--- config.mk ---
export PLATFORM = asap7
export DESIGN_NAME = fetch_unit
export DESIGN_NICKNAME = d
export VERILOG_FILES = /design/src/rtl/fetch_unit.sv
export SDC_FILE = /design/constraint.sdc
export NUM_CORES = 1
export LEC_CHECK = 0
export ABC_CLOCK_PERIOD_IN_PS = 490
export BUFFER_PORTS_ARGS = -buffer_cell BUFx3_ASAP7_75t_R
export CORE_UTILIZATION = 45
export CORNER = BC
export DETAILED_ROUTE_END_ITERATION = 10
export PLACE_DENSITY_LB_ADDON = 0.12
export SYNTH_ARGS = -nofsm -noshare
export SYNTH_HDL_FRONTEND = slang
export SYNTH_SLANG_ARGS = --single-unit
--- constraint.sdc ---
# times in ps, capacitances in fF
create_clock -name clk -period 490 [get_ports clk]
set_clock_uncertainty 20 [all_clocks]
set_input_delay 73.5 -clock clk [delete_from_list [all_inputs] [get_ports clk]]
set_output_delay 73.5 -clock clk [all_outputs]
set_load 3 [all_outputs]
--- src/rtl/fetch_unit.sv ---
// fetch_unit: instruction fetch front end.
// Owns the fetch PC, issues word reads over a req/ack handshake, buffers
// returned words with their PCs in a small FIFO and presents the head over
// a valid/ready handshake. Taken-branch redirects flush the FIFO and drop
// any stale in-flight response.
//
// Handshakes:
//   imem: imem_req/imem_addr are held stable from issue through the ack cycle
//         inclusive; imem_ack is a one-cycle pulse with imem_rdata valid in
//         that cycle. An ack while no request is tracked (IDLE) is ignored.
//   core: the head entry transfers on a cycle where inst_valid && inst_ready,
//         unless a redirect occurs in the same cycle (the pop is then void).
//
// Optional feature: define FETCH_ALIGN_CHECK_EN to flag misaligned redirect
// targets on align_fault (sticky until reset) and stop issuing. Without it,
// redirect_pc[1:0] are ignored and align_fault is tied low.
module fetch_unit #(
    parameter logic [31:0] RESET_PC = 32'h0000_0000,
    parameter int          DEPTH    = 2
) (
    input  logic        clk,
    input  logic        reset,
    output logic        imem_req,
    output logic [31:0] imem_addr,
    input  logic        imem_ack,
    input  logic [31:0] imem_rdata,
    output logic        inst_valid,
    output logic [31:0] inst_out,
    output logic [31:0] inst_pc,
    input  logic        inst_ready,
    input  logic        redirect,
    input  logic [31:0] redirect_pc,
    output logic        align_fault
);

    localparam int PW = (DEPTH > 1) ? $clog2(DEPTH) : 1;
    localparam int CW = $clog2(DEPTH + 1);
    localparam logic [CW-1:0] DEPTH_C = CW'(DEPTH);
    localparam logic [PW-1:0] LAST_C  = PW'(DEPTH - 1);

    typedef enum logic [1:0] {
        IDLE    = 2'd0,  // no request outstanding
        WAIT    = 2'd1,  // request outstanding, data will be kept
        DISCARD = 2'd2   // request outstanding, data will be dropped
    } state_t;

    state_t        state;
    state_t        state_next;
    logic [31:0]   fetch_pc;
    logic [31:0]   fetch_pc_next;
    logic [31:0]   target_pc;
    logic [31:0]   data_mem [DEPTH];
    logic [31:0]   pc_mem   [DEPTH];
    logic [PW-1:0] rd_ptr;
    logic [PW-1:0] wr_ptr;
    logic [CW-1:0] count;
    logic [CW-1:0] count_next;
    logic          push;
    logic          pop;
    logic          busy_next;
    logic          issue;
    logic          fault_next;

    function automatic logic [PW-1:0] ptr_inc(input logic [PW-1:0] p);
        return (p == LAST_C) ? '0 : p + PW'(1);
    endfunction

    // Next-state, FIFO bookkeeping and issue decision. A new request is
    // issued in the same cycle the previous one completes (or a redirect
    // lands with nothing outstanding), so imem_req can reassert on the very
    // next cycle and the address always reflects the updated fetch PC.
    always_comb begin
        target_pc     = {redirect_pc[31:2], 2'b00};
        push          = (state == WAIT) && imem_ack && !redirect;
        pop           = inst_valid && inst_ready && !redirect;
        busy_next     = (state != IDLE) && !imem_ack;
        fetch_pc_next = fetch_pc;
        count_next    = count;
        state_next    = state;

`ifdef FETCH_ALIGN_CHECK_EN
        fault_next = align_fault || (redirect && (redirect_pc[1:0] != 2'b00));
`else
        fault_next = 1'b0;
`endif

        if (redirect) begin
            fetch_pc_next = target_pc;
        end else if (push) begin
            fetch_pc_next = fetch_pc + 32'd4;
        end

        if (redirect) begin
            count_next = '0;
        end else begin
            count_next = count + CW'(push) - CW'(pop);
        end

        issue = !busy_next && (count_next < DEPTH_C) && !fault_next;

        if (issue) begin
            state_next = WAIT;
        end else if (busy_next) begin
            if (redirect) begin
                state_next = DISCARD;
            end
        end else begin
            state_next = IDLE;
        end
    end

    // Control registers: state, fetch PC, request outputs, FIFO pointers.
    always_ff @(posedge clk) begin
        if (reset) begin
            state      <= IDLE;
            fetch_pc   <= RESET_PC;
            imem_req   <= 1'b0;
            imem_addr  <= '0;
            count      <= '0;
            rd_ptr     <= '0;
            wr_ptr     <= '0;
            inst_valid <= 1'b0;
        end else begin
            state      <= state_next;
            fetch_pc   <= fetch_pc_next;
            count      <= count_next;
            inst_valid <= (count_next != '0);
            if (issue) begin
                imem_req  <= 1'b1;
                imem_addr <= {fetch_pc_next[31:2], 2'b00};
            end else if (!busy_next) begin
                imem_req  <= 1'b0;
            end
            if (redirect) begin
                rd_ptr <= '0;
                wr_ptr <= '0;
            end else begin
                if (push) begin
                    wr_ptr <= ptr_inc(wr_ptr);
                end
                if (pop) begin
                    rd_ptr <= ptr_inc(rd_ptr);
                end
            end
        end
    end

    // FIFO storage; cleared on reset so the head outputs read zero.
    always_ff @(posedge clk) begin
        if (reset) begin
            for (int i = 0; i < DEPTH; i++) begin
                data_mem[i] <= '0;
                pc_mem[i]   <= '0;
            end
        end else if (push) begin
            data_mem[wr_ptr] <= imem_rdata;
            pc_mem[wr_ptr]   <= imem_addr;
        end
    end

    assign inst_out = data_mem[rd_ptr];
    assign inst_pc  = pc_mem[rd_ptr];

`ifdef FETCH_ALIGN_CHECK_EN
    // Sticky misaligned-target flag, cleared only by reset.
    always_ff @(posedge clk) begin
        if (reset) begin
            align_fault <= 1'b0;
        end else begin
            align_fault <= fault_next;
        end
    end
`else
    logic unused_pc_bits;
    assign unused_pc_bits = ^redirect_pc[1:0];
    assign align_fault    = 1'b0;
`endif

    // The issue rule keeps a slot free for every outstanding request.
    no_overflow: assert property (@(posedge clk) disable iff (reset)
        !(push && (count == DEPTH_C)));

endmodule
--- asap7_excerpts/config.mk ---
# From asap7/config.mk (excerpt)
# A value set with ?= is a default, which the design's own settings replace.
export DONT_USE_CELLS          = *x1p*_ASAP7* *xp*_ASAP7*
export DONT_USE_CELLS          += SDF* ICG*
export PLACE_DENSITY ?= 0.60
export MIN_ROUTING_LAYER       ?= M2
export MIN_CLK_ROUTING_LAYER   ?= M4
export MAX_ROUTING_LAYER       ?= M7
--- asap7_excerpts/tech.lef ---
# From asap7/lef/asap7_tech_1x_201209.lef (excerpt)
LAYER M1
  TYPE ROUTING ;
  DIRECTION VERTICAL ;
  PITCH 0.036 ;
  WIDTH 0.018 ;
END M1
LAYER M2
  TYPE ROUTING ;
  DIRECTION HORIZONTAL ;
  WIDTH 0.018 ;
  PITCH 0.045 0.036 ;
END M2
LAYER M3
  TYPE ROUTING ;
  DIRECTION VERTICAL ;
  PITCH 0.036 ;
  WIDTH 0.018 ;
END M3
LAYER M4
  TYPE ROUTING ;
  DIRECTION HORIZONTAL ;
  PITCH 0.048 ;
  WIDTH 0.024 ;
END M4
LAYER M5
  TYPE ROUTING ;
  DIRECTION VERTICAL ;
  PITCH 0.048 ;
  WIDTH 0.024 ;
END M5
LAYER M6
  TYPE ROUTING ;
  DIRECTION HORIZONTAL ;
  PITCH 0.064 ;
  WIDTH 0.032 ;
END M6
LAYER M7
  TYPE ROUTING ;
  DIRECTION VERTICAL ;
  PITCH 0.064 ;
  WIDTH 0.032 ;
  TYPE ROUTING ;
  DIRECTION VERTICAL ;
END M7
# From asap7/lef/asap7sc7p5t_28_R_1x_220121a.lef (excerpt)
SITE asap7sc7p5t
  CLASS CORE ;
  SIZE 0.054 BY 0.270 ;
END asap7sc7p5t
--- asap7_excerpts/setRC.tcl ---
# From asap7/setRC.tcl (excerpt)
# kohm/um and fF/um, for estimates until the routed wires are extracted.
set_layer_rc -layer M2 -resistance 4.62311E-02 -capacitance 1.84542E-01
set_layer_rc -layer M3 -resistance 3.63251E-02 -capacitance 1.53955E-01
set_layer_rc -layer M4 -resistance 2.03083E-02 -capacitance 1.89434E-01
set_layer_rc -layer M5 -resistance 1.93005E-02 -capacitance 1.71593E-01
set_layer_rc -layer M6 -resistance 1.18619E-02 -capacitance 1.76146E-01
set_layer_rc -layer M7 -resistance 1.25311E-02 -capacitance 1.47030E-01
set_wire_rc -signal -resistance 3.23151E-02 -capacitance 1.73323E-01
set_wire_rc -clock -resistance 5.13971E-02 -capacitance 1.44549E-01
--- asap7_excerpts/cells.lib ---
/* Excerpt of the cell library that the flow read, with its values unchanged. It holds, for a
   selection of cell families, the type with the most instances after synthesis of the first run. It
   also covers part of the worst setup path after synthesis of the first run. Some of that path's
   arcs have their delay table, in full. The other tables are samples, cut to their first index
   points. Units and nominal conditions, the same in each file, are given once. Everything else is
   left out. */
/* asap7/lib/NLDM/asap7sc7p5t_AO_RVT_FF_nldm_211120.lib.gz */
library (asap7sc7p5t_AO_RVT_FF_nldm_211120) {
  delay_model : table_lookup;
  capacitive_load_unit (1,ff);
  leakage_power_unit : "1pW";
  time_unit : "1ps";
  voltage_unit : "1V";
  input_threshold_pct_fall : 50;
  input_threshold_pct_rise : 50;
  nom_temperature : 0;
  nom_voltage : 0.77;
  output_threshold_pct_fall : 50;
  output_threshold_pct_rise : 50;
  slew_lower_threshold_pct_fall : 10;
  slew_lower_threshold_pct_rise : 10;
  slew_upper_threshold_pct_fall : 90;
  slew_upper_threshold_pct_rise : 90;
  operating_conditions (PVT_0P77V_0C) {
    process : 1;
    temperature : 0;
    voltage : 0.77;
  }
  cell (AO21x1_ASAP7_75t_R) {
    area : 0.08748;
    leakage_power () {
      value : 82.0151;
    }
    pin (Y) {
      direction : output;
      function : "(A1 * A2) + (B)";
    }
    pin (A1) {
      direction : input;
      capacitance : 0.620008;
    }
    pin (A2) {
      direction : input;
      capacitance : 0.634173;
    }
    pin (B) {
      direction : input;
      capacitance : 0.634463;
    }
  }
}
/* asap7/lib/NLDM/asap7sc7p5t_INVBUF_RVT_FF_nldm_220122.lib.gz */
library (asap7sc7p5t_INVBUF_RVT_FF_nldm_211120) {
  lu_table_template (delay_template_7x7_x1) {
    variable_1 : input_net_transition;
    variable_2 : total_output_net_capacitance;
  }
  cell (BUFx3_ASAP7_75t_R) {
    area : 0.08748;
    pin (Y) {
      direction : output;
      function : "A";
      timing () {
        related_pin : "A";
        timing_sense : positive_unate;
        timing_type : combinational;
        cell_rise (delay_template_7x7_x1) {
          index_1 ("5, 10, 20, 40, 80, 160, 320");
          index_2 ("1.44, 2.88, 5.76, 11.52, 23.04, 46.08, 92.16");
          values ( \
            "11.5991, 13.2707, 16.1685, 21.4832, 31.7658, 52.1587, 92.8633", \
            "13.1278, 14.7776, 17.6644, 22.9715, 33.2555, 53.6453, 94.3518", \
            "15.8255, 17.495, 20.3944, 25.6585, 35.9459, 56.3511, 97.0527", \
            "19.397, 21.1285, 24.0605, 29.4169, 39.6587, 60.0748, 100.767", \
            "24.01, 25.8579, 28.8689, 34.2457, 44.549, 64.9698, 105.804", \
            "29.7434, 31.8028, 35.0564, 40.4207, 50.6544, 71.1613, 111.883", \
            "36.184, 38.5544, 42.1955, 48.0169, 58.3653, 78.6883, 119.356" \
          );
        }
      }
    }
    pin (A) {
      direction : input;
      capacitance : 0.693513;
    }
  }
  cell (INVx1_ASAP7_75t_R) {
    area : 0.04374;
    leakage_power () {
      value : 32.6162;
    }
    pin (Y) {
      direction : output;
      function : "!A";
      timing () {
        related_pin : "A";
        timing_sense : negative_unate;
        timing_type : combinational;
        cell_fall (delay_template_7x7_x1) {
          index_1 ("5, 10, 20, 40, 80, 160, 320");
          index_2 ("0.72, 1.44, 2.88, 5.76, 11.52, 23.04, 46.08");
          values ( \
            "4.69356, 6.37879, 9.72935, 16.3992, 29.7051, 56.2699, 109.458", \
            "5.91043, 7.93671, 11.3697, 17.9746, 31.2557, 57.8164, 110.967", \
            "7.4414, 10.1602, 14.3589, 21.2492, 34.4354, 61.0358, 114.182", \
            "9.35102, 13.0167, 18.6943, 27.2499, 40.9069, 67.4718, 120.526", \
            "11.6061, 16.525, 24.021, 35.6269, 53.035, 80.1167, 133.667", \
            "14.0438, 20.6049, 30.6629, 45.8437, 69.4384, 104.651, 159.314", \
            "15.9662, 24.7547, 38.2493, 58.9832, 90.5531, 137.12, 207.424" \
          );
        }
      }
    }
    pin (A) {
      direction : input;
      capacitance : 0.683716;
    }
  }
}
/* asap7/lib/NLDM/asap7sc7p5t_OA_RVT_FF_nldm_211120.lib.gz */
library (asap7sc7p5t_OA_RVT_FF_nldm_211120) {
  cell (OA21x2_ASAP7_75t_R) {
    area : 0.10206;
    leakage_power () {
      value : 118.393;
    }
    pin (Y) {
      direction : output;
      function : "(A1 * B) + (A2 * B)";
    }
    pin (A1) {
      direction : input;
      capacitance : 0.618357;
    }
    pin (A2) {
      direction : input;
      capacitance : 0.64849;
    }
    pin (B) {
      direction : input;
      capacitance : 0.636321;
    }
  }
}
/* asap7/lib/NLDM/asap7sc7p5t_SIMPLE_RVT_FF_nldm_211120.lib.gz */
library (asap7sc7p5t_SIMPLE_RVT_FF_nldm_250407) {
  cell (AND3x1_ASAP7_75t_R) {
    area : 0.08748;
    cell_leakage_power : 64.4823;
    leakage_power () {
      value : 64.4823;
    }
    pin (Y) {
      direction : output;
      function : "(A * B * C)";
    }
    pin (A) {
      direction : input;
      capacitance : 0.653322;
    }
    pin (B) {
      direction : input;
      capacitance : 0.612447;
    }
    pin (C) {
      direction : input;
      capacitance : 0.645417;
    }
  }
}
/* asap7/lib/NLDM/asap7sc7p5t_SEQ_RVT_FF_nldm_220123.lib */
library (asap7sc7p5t_SEQ_RVT_FF_nldm_220123) {
  power_lut_template (passive_power_template_7x1) {
    variable_1 : input_transition_time;
  }
  cell (DFFHQNx1_ASAP7_75t_R) {
    area : 0.2916;
    leakage_power () {
      value : 150.698;
    }
    pin (QN) {
      direction : output;
      function : "IQN";
    }
    pin (CLK) {
      direction : input;
      capacitance : 0.52201;
      internal_power () {
        when : "(!D * !QN)";
        fall_power (passive_power_template_7x1) {
          index_1 ("5, 10");
          values ( \
            "0.729938, 0.724046" \
          );
        }
      }
    }
    pin (D) {
      direction : input;
      capacitance : 0.62135;
    }
    ff (IQN,IQNN) {
      clocked_on : "CLK";
      next_state : "!D";
    }
  }
}
### Use of the excerpt's cells after synthesis of the first run

Cells by type:

| cell type | count | total area (µm²) |
|---|---|---|
| DFFHQNx1 | 193 | 56.279 |
| INVx1 | 148 | 6.474 |
| AO21x1 | 91 | 7.961 |
| OA21x2 | 77 | 7.859 |
| AND3x1 | 77 | 6.736 |
| BUFx3 | 7 | 0.612 |
| types not in the excerpt (31) | 452 | 47.793 |
| total | 1045 | 133.713 |

### Slew, load and delay along the worst setup path after synthesis of the first run

Ideal clock, no wire load.

| start of the path | value |
|---|---|
| kind | input-to-reg |
| input arrival | 73.5 ps |

Arc by arc:

| cell type | arc | transitions | slew at the input (ps) | fanout | load capacitance (fF) | arc delay (ps) | arrival at the output (ps) |
|---|---|---|---|---|---|---|---|
| BUFx3 | A -> Y | rise -> rise | 0.0 | 6 | 5.22 | 14.1 | 87.6 |
| INVx1 | A -> Y | rise -> fall | 13.6 | 4 | 2.37 | 11.1 | 98.8 |
| OR3x1 | C -> Y | fall -> fall | 14.6 | 3 | 1.87 | 25.2 | 124.0 |
| OR4x1 | C -> Y | fall -> fall | 14.4 | 4 | 2.71 | 33.7 | 157.7 |
| AOI22x1 | A1 -> Y | fall -> rise | 20.1 | 2 | 1.23 | 14.8 | 172.5 |
| BUFx2 | A -> Y | rise -> rise | 17.8 | 10 | 9.28 | 27.7 | 200.2 |
| OA31x2 | A1 -> Y | rise -> rise | 30.4 | 7 | 3.40 | 31.8 | 231.9 |
| AO32x1 | B1 -> Y | rise -> rise | 15.7 | 1 | 0.62 | 19.5 | 251.4 |

| at the end point | value |
|---|---|
| data arrival time | 251.4 ps |
| data required time | 454.6 ps |
| path slack | 203.2 ps |

==> metrics.txt, run 1 <==
Post-Route WL 2890 µm; DRT antenna net count 0; CTS tree built; fin crit period 366 ps; post-synthesis sequential area ratio between 40% and 50%; DPL Wire Length 1950 µm; post-DR vias/cell between 7 and 8; layer with the highest usage M2; critical path launch point type flip-flop; cell count after synthesis 1,045; diode insertion count for antenna repair 0; worst setup slack after placement 124 ps; Area growth syn-to-layout 16.3%; final worst-path cycle share 74.7%; Chip Width 19.2 µm; total routing resource utilization after global routing 9.37%; clock network latency to the later pin of the worst-skew pair 65 ps; Std-Cell Rows 63; clock-pin slew on the worst setup and hold paths 17 ps; Initial Utilization 45.8%; maximum net fanout on the critical path 35; total of endpoints with negative setup slack in the final report 0; TritonCTS Buffers 17; PwrDens around 8500 nW/µm²; DRC violation total after the first TritonRoute iteration 201; critical path data arrival time 272 ps; DP Cell Count roughly 1,300; final layout net count 1,256; pin count of the biggest net entering global routing about 100; multi-input logic area 64.5 µm²; Worst Path Class, Setup reg2out; Vert. Die Dim 19.2 µm; worst setup path end inst_out[15]; number of levels in the clock H-tree 4; slack of the worst reg-to-reg path around 160 ps; number of pins exceeding their max-slew limit in the final report 0; number of fill cells in the layout 1,620; headroom to the max-slew limit 52.6%; setup slack after layout 124 ps; Residual DRC 0; Total Neg Setup Slack 0 ps; number of buffers added on ports 160; critical path data required time 397 ps; total number of vias 9,630; Initial DRT Pass Iterations 6; cell depth of the worst min-delay path 2; post-synthesis sequential element count a little under 200; M4 Use GR around 2.3%; first-pass GRT wire length about 4400 µm; setup repair after global routing missed its margin no; synthesized area per cell ~0.13 µm²; Finished Core Util 53.3%; Hold Path Class in2reg; Root Buffer Master BUFx4; Remaining Overflow, GRT 0; worst reg2reg startpoint state[0]$_SDFFE_PP0P_; number of warning messages in the yosys log 1; Unique masters post-synth 37; detail-routed net length per standard cell between 2 and 2.5 µm; cell depth of the worst flop-to-flop path 6; Post-Layout Cell Count 1,326; commonest cells after routing, fill and taps aside DFFHQNx1 (192), BUFx3 (171), INVx1 (147); RD Place Congestion 0.562; worst hold-check slack 3.69 ps; fraction of layout cells with a size suffix above 1 33.1%; mapped cell area 134 µm²; outcome finished clean; clock sink count 193; I/O Pins about 170; M3 global-route usage between 10% and 20%; endpoints failing hold 0; leakage power total 100 nW; most common cell after layout, fill and taps aside DFFHQNx1; GRT M2 Usage 22.8%; die area approximately 370 µm²; Worst Tran Pin Value approximately 150 ps; category of the worst setup path capture point primary output; Max Fclk 2730 MHz; worst vdd rail ir drop 0.00309 V; Max-Cap Viols 0; number of global-route vias before repair between 8,000 and 9,000; area inside the core boundary 292 µm²; Bufs on Longest Clock Path 2; combined flip-flop and latch cell area 56.3 µm²; reg2reg end imem_req$_SDFFE_PP0P_
## report_power, final
part | leakage, nW | total, W | switching [W] | internal (W)
combinational | 63.8 | 0.000170 | 0.0000856 | 0.0000840
clock | 4.99 | 0.000505 | 0.000260 | 0.000246
sequential | 31.7 | 0.000644 | 0.0000236 | 0.000620
total | 100 | 0.00132 | 0.000369 | 0.000950
## synth_stat cells (all sizes together)
cell	count	area (µm²)
OR5	8	0.933
OR3	28	2.45
NOR3	2	0.321
AOI211	1	0.175
INV	148	6.47
AOI21	5	0.583
OR2	19	1.66
AO221	1	0.146
AND2	30	2.62
AOI221	2	0.408
NAND2	74	6.47
OA21	77	7.86
NAND3	1	0.160
AO32	10	1.17
TIELO	1	0.0437
AND3	77	6.74
AO22	34	4.46
DFFHQN	193	56.3
BUF	84	6.37
OA22	1	0.146
XNOR2	5	0.802
AOI22	1	0.146
OAI21	11	1.28
AND4	22	2.25
AO21	91	7.96
XOR2	5	0.802
AO31	5	1.17
AND5	4	0.642
NOR2	34	2.97
OR4	23	2.36
OAI22	32	4.67
OA31	13	2.84
OA211	3	0.350
## metal layers
metal / part of all wire (%) / wire length (µm) / vias to the layer above
M7: 0 / 0 / -
M6: 0 / 0 / 0
M5: 2.8 / 80 / 0
M4: 8.0 / 232 / 99
M3: 47 / 1350 / 485
M2: 43 / 1230 / 5217
M1: - / - / 3829
## how the worst min path moves through the flow
stage	from	endpoint	slack (ps)
2_1_floorplan	imem_addr[23]$_SDFFE_PP0P_	pc_mem[0][21]$_SDFFCE_PN0P_	15
3_3_place_gp	imem_addr[23]$_SDFFE_PP0P_	pc_mem[0][21]$_SDFFCE_PN0P_	15
3_5_place_dp	imem_addr[24]$_SDFFE_PP0P_	pc_mem[0][22]$_SDFFCE_PN0P_	15
4_1_cts	imem_rdata[0]	data_mem[0][0]$_SDFFCE_PN0P_	0.03
5_1_grt	imem_rdata[17]	data_mem[0][17]$_SDFFCE_PN0P_	0.2
6_report	imem_rdata[17]	data_mem[0][17]$_SDFFCE_PN0P_	4
## cell families (layout without fill, tap and decap cells)
kind of cell	Yosys count	after routing	share of synthesized area [%]
and+or+nand+nor	322	322	22.1
AOI/OAI and AO/OA	287	287	24.9
buffers and inverters	232	383	9.61
DFF	193	193	42.1
xor gates and xnor gates	10	10	1.20
other	1	5	0.0327
## metrics by stage
stage                     area (µm²)  total power, W
after detailed placement         146        0.000828
after CTS                        155         0.00133
after global routing             156         0.00135
final                            156         0.00132
after global placement           146        0.000828
after floorplan                  134        0.000778
## layout make-up
class / count / share of cell area, %
Clock inverter: 13 / 2.01
Inverter: 148 / 4.17
Tap cell: 126 / 2.36
Timing Repair Buffer: 203 / 11.2
Clock buffer: 19 / 2.47
Multi-Input combinational cell: 619 / 41.5
Tie cell: 5 / 0.141
Sequential cell: 193 / 36.2
## state kept, by name, indices dropped and copies added (netlist names), named ones only
| signal | count |
|---|---|
| imem_addr | 30 |
| rd_ptr | 1 |
| wr_ptr | 1 |
| fetch_pc | 30 |
| count | 2 |
| pc_mem | 60 |
| inst_valid | 1 |
| state | 2 |
| data_mem | 64 |
| imem_req | 1 |
## repair_timing
| item | in CTS | in global routing |
|---|---|---|
| setup buffers | 0 | 0 |
| gates resized for setup | 0 | 0 |
| hold buffers | 26 | 5 |
| hold endpoints to repair | 37 | 8 |
## critical path, stage by stage (launching register included)
cell	delay, ps
DFFHQNx3	78
BUFx3	50
NAND2x1	19
OA21x2	18
BUFx3	15
(Power assumes the default switching activity.)
==> run 2, diff against run 1 <==
- ABC_CLOCK_PERIOD_IN_PS: 490 -> 375
- clock period: 490 -> 375 ps (I/O delays scaled with it)
==> run 2 against run 1 <==
Effect of this change: power grew 38%; highest routed layer unchanged; global-route usage grew 0.22 points; critical path type unchanged; combinational power grew 38%.
==> metrics.txt, run 2 (synthesized netlist as in run 1, its figures left out) <==
outcome finished clean; Max Fclk 3080 MHz; Post-Route WL 2920 µm; Total Power 0.00182 W; CTS tree built; headroom to the max-slew limit around 56%; final layout net count 1,318; fraction of layout cells with a size suffix above 1 a little over a third; TritonCTS Buffers 17; detail-routed net length per standard cell 2.11 µm; post-DR vias/cell 7.04; DRC violation total after the first TritonRoute iteration 205; Max-Cap Viols 0; diode insertion count for antenna repair 0; Largest Register data_mem; setup repair after global routing missed its margin no; Worst Path Class, Setup reg2out; PwrDens about 11,000 nW/µm²; sequential power share 46.4%; clock-pin slew on the worst setup and hold paths 16 ps; slack of the worst reg-to-reg path 78 ps; total routing resource utilization after global routing 9.59%; RD Place Congestion 0.562; wire length on M2 between 1000 and 1500 µm; PostCTS Resize Cnt 0; worst hold-check slack 3.46 ps; Total Neg Setup Slack 0 ps; Chip Width 19.2 µm; M4 wirelength from detailed routing 262 µm; number of global-route vias before repair ~9,100; number of levels in the clock H-tree 4; Post-Layout Cell Count around 1,400; Regs by FF count data_mem: 64 flops, pc_mem: 60 flops; Residual DRC 0; Sw Share 24.1%; DP Cell Count 1,269; number of fill cells in the layout 1,558; fin crit period around 320 ps; Initial Utilization a little under half; critical path data required time 299 ps; total of endpoints with negative setup slack in the final report 0; Vert. Die Dim 19.2 µm; Worst Tran Pin Value 140 ps; commonest cells after routing, fill and taps aside DFFHQNx1 (192), BUFx3 (171), INVx1 (147); Remaining Overflow, GRT 0; Std-Cell Rows between 60 and 70; design internal power 0.00138 W; max FFs per register 64; maximum net fanout on the critical path 26; Hold Path Class in2reg; logic gate share of total power 13.0%; post-CTS setup buffers 0; fraction of power consumed by the clock network 40.7%; Area growth syn-to-layout 19.5%; Root Buffer Master BUFx4; worst vdd rail ir drop around 0.0052 V; total cell area at the placement stage 147 µm²; endpoints failing hold 0; area inside the core boundary ~290 µm²; critical path data arrival time 248 ps; routed wire length on M3 about 1400 µm; clock sink count 193; number of pins exceeding their max-slew limit in the final report 0; critical path launch point type flip-flop; number of buffers added on ports 160; top layer in use M5; first-pass GRT wire length 4550 µm; total net switching power 0.000438 W; final worst-path cycle share 86.5%; category of the worst setup path capture point primary output; Post-CTS Hold Buffers 86; leakage power total 105 nW; clock network latency to the later pin of the worst-skew pair around 64 ps; total number of vias 9,761; I/O Pins about 170; Initial DRT Pass Iterations 4; DRT antenna net count 0; DPL Wire Length 2010 µm; final design instance area without fill 160 µm²; most common cell after layout, fill and taps aside DFFHQNx1; Bufs on Longest Clock Path 2; die area 370 µm²; pin count of the biggest net entering global routing 63
run 2: path summary, 6_finish.rpt:
| kind | start | endpoint | cells after the start |
|---|---|---|---|
| max | flip-flop | inst_pc[14] | 4 |
| min | imem_ack | state[0]$_SDFFE_PP0P_ | 3 |
| max reg2reg | state[0]$_SDFFE_PP0P_ | imem_addr[18]$_SDFFE_PP0P_ | 6 |
| min reg2reg | imem_addr[23]$_SDFFE_PP0P_ | pc_mem[0][21]$_SDFFCE_PN0P_ | 1 |
run 2: per-layer routing:
| layer | track usage, % | up-vias |
|---|---|---|
| M7 | 0 | - |
| M6 | 0 | 0 |
| M5 | 2.26 | 0 |
| M4 | 3.02 | 98 |
| M3 | 19.2 | 489 |
| M2 | 22.3 | 5222 |
| M1 | - | 3952 |
run 2: layout make-up:
cell class | instances | area (µm²) | share of cell area (%)
clock buffers | 28 | 5.96 | 3.73
inverters | 148 | 6.49 | 4.06
clock inverters | 3 | 0.248 | 0.155
well taps | 126 | 3.67 | 2.30
repair buffers | 265 | 22.3 | 14.0
flip-flops and latches | 193 | 56.3 | 35.2
multi-input cells | 619 | 64.5 | 40.4
tie cells | 5 | 0.219 | 0.137
run 2: power groups by stage:
stage	Sequential [W]	Clock (W)	Combinational, W
global route	0.000844	0.000767	0.000246
floorplan	0.000861	0	0.000156
global placement	0.000868	0	0.000216
finish	0.000842	0.000739	0.000235
CTS	0.000843	0.000747	0.000237
detailed placement	0.000868	0	0.000216
run 2: stage by stage:
stage,utilization [%],setup slack (ps)
after global placement,50.4,66.7
after detailed placement,50.4,65.6
after floorplan,-,105
after global routing,54.7,42.2
final,54.7,50.5
after CTS,54.7,52.1
run 2: critical path, cell delays in order, from the launching register on:
cell	delay, ps
DFFHQNx3	76
BUFx3	43
NAND2x1	15
OA21x2	17
BUFx3	14
==> run 3, diff against run 2 <==
- CORE_UTILIZATION: 45 -> 37
==> run 3 against run 2 <==
Effect of this change: sequential power about the same; wire length up 6.9%; global-route usage down 1.0 points; first-iteration DRC count down 0.49%; count of clock-buffer cells in the layout down 4; critical path type unchanged; critical endpoint is now inst_pc[17]; power down 0.74%; largest cell class unchanged; cell area up 0.26%.
==> metrics.txt, run 3 (synthesized netlist as in run 1, its figures left out) <==
number of levels in the clock H-tree 4; Root Buffer Master BUFx4; crit path buf inv count 2; setup repair after global routing missed its margin no; number of buffers added on ports 160; maximum net fanout on the critical path 32; fraction of layout cells with a size suffix above 1 36.4%; total net switching power between 0.0004 and 0.0005 W; number of global-route vias before repair 8,989; PostCTS Resize Cnt 0; post-DR vias/cell just under 7; total number of vias roughly 10,000; Remaining Overflow, GRT 0; Regs by FF count data_mem: 64 flops, pc_mem: 60 flops; Post-Route WL 3130 µm; DRC violation total after the first TritonRoute iteration 204; biggest cell delay along the critical path 81 ps; Worst Path Class, Setup reg2out; cell depth of the worst min-delay path 3; first-pass GRT wire length around 4800 µm; final layout net count 1,320; Post-CTS Hold Buffers 86; I/O Pins about 170; detail-routed net length per standard cell roughly 2.2 µm; cell at the slowest stage of the critical path DFFHQNx3; fin crit period 331 ps; commonest cells after routing, fill and taps aside DFFHQNx1 (192), BUFx3 (174), INVx1 (147); Bufs on Longest Clock Path 2; logic gate share of total power 13.1%; Max Fclk 3020 MHz; number of pins exceeding their max-slew limit in the final report 0; clock sink count slightly below 200; leakage power total 105 nW; Initial Utilization 37.3%; critical path data arrival time 255 ps; Residual DRC 0; Hold Path Class in2reg; Total Neg Setup Slack 0 ps; diode insertion count for antenna repair 0; fraction of power consumed by the clock network 40.2%; total routing resource utilization after global routing ~8.6%; category of the worst setup path capture point primary output; TritonCTS Buffers 17; most common cell after layout, fill and taps aside DFFHQNx1; RD Place Congestion approximately 0.56; outcome finished clean; slack of the worst reg-to-reg path 74 ps; Largest Register data_mem; area inside the core boundary between 300 and 400 µm²; Top delay family on crit path flip-flops; Max-Cap Viols 0; cell depth of the worst flop-to-flop path 6; endpoints failing hold 0; CTS tree built; PwrDens 11,300 nW/µm²; Vert. Die Dim 21.0 µm; clock-pin slew on the worst setup and hold paths 17 ps; max FFs per register between 60 and 70; count of cell instances traversed by the critical path 4; total of endpoints with negative setup slack in the final report 0; Area growth syn-to-layout 19.8%; pin count of the biggest net entering global routing 63; DRT antenna net count 0; DP Cell Count between 1,000 and 1,500; clock network latency to the later pin of the worst-skew pair around 66 ps; headroom to the max-slew limit around 56%; DPL Wire Length 2160 µm; post-CTS setup buffers 0; worst hold-check slack 3.31 ps; Sw Share roughly a quarter; sequential power share between 40% and 50%; final worst-path cycle share 88.2%; cells along the critical path BUFx6f > NAND2x1 > OA21x2 > BUFx3; critical path data required time 299 ps; Worst Tran Pin Value between 100 and 150 ps; die area 441 µm²; worst vdd rail ir drop 0.00374 V; critical path launch point type flip-flop; Chip Width 21.0 µm; design internal power 0.00135 W; Std-Cell Rows 70; Post-Layout Cell Count 1,403; Initial DRT Pass Iterations 3
## run 3: changes by cell type in the layout (fill, tap and decap cells not counted), sizes merged
cell / delta
INV: +4
BUF: -2
## run 3: cell type report
type | count | area (µm²)
fillers | 1889 | 198
multi-input cells | 619 | 64.5
flip-flops and latches | 193 | 56.3
repair buffers | 267 | 22.5
inverters | 148 | 6.49
clock buffers | 24 | 5.38
well taps | 140 | 4.08
clock inverters | 7 | 0.656
tie cells | 5 | 0.219
## run 3: stage by stage
| stage | power (W) | utilization, % | setup WS, ps | cell area (µm²) |
|---|---|---|---|---|
| after global placement | 0.00109 | 41.3 | 60.8 | 148 |
| after detailed placement | 0.00109 | 41.3 | 61.2 | 148 |
| after floorplan | 0.00102 | - | 105 | 134 |
| final | 0.00180 | 44.7 | 44.2 | 160 |
| after CTS | 0.00182 | 44.7 | 45.3 | 160 |
| after global routing | 0.00185 | 44.7 | 34.1 | 160 |
## run 3: worst min-delay path, delay by kind of cell
family | cells | cell delay (ps)
buffers and inverters | 1 | 19
and+or+nand+nor | 1 | 13
AOI/OAI and AO/OA | 1 | 8
## run 3: per-layer routing
| metal | share of wire [%] | routed length [µm] | track usage [%] | vias up |
|---|---|---|---|---|
| M1 | - | - | - | 3956 |
| M2 | 43 | 1360 | 20.6 | 5261 |
| M3 | 46 | 1450 | 16.6 | 427 |
| M4 | 7.2 | 225 | 2.31 | 102 |
| M5 | 2.9 | 92 | 2.27 | 0 |
| M6 | 0 | 0 | 0 | 0 |
| M7 | 0 | 0 | 0 | - |
## run 3: path summary, 6_finish.rpt
| check | end | from |
|---|---|---|
| min reg2reg | pc_mem[0][24]$_SDFFCE_PN0P_ | imem_addr[26]$_SDFFE_PP0P_ |
| min | count[0]$_SDFF_PP0_ | redirect |
| max reg2reg | imem_addr[18]$_SDFFE_PP0P_ | state[0]$_SDFFE_PP0P_ |
| max | inst_pc[17] | flip-flop |
## run 3: power groups by stage
stage               logic [W]  clock network [W]  registers, W
CTS                  0.000239           0.000737      0.000843
finish               0.000237           0.000725      0.000843
global placement     0.000218                  0      0.000868
detailed placement   0.000218                  0      0.000868
floorplan            0.000156                  0      0.000861
global route         0.000248           0.000758      0.000844
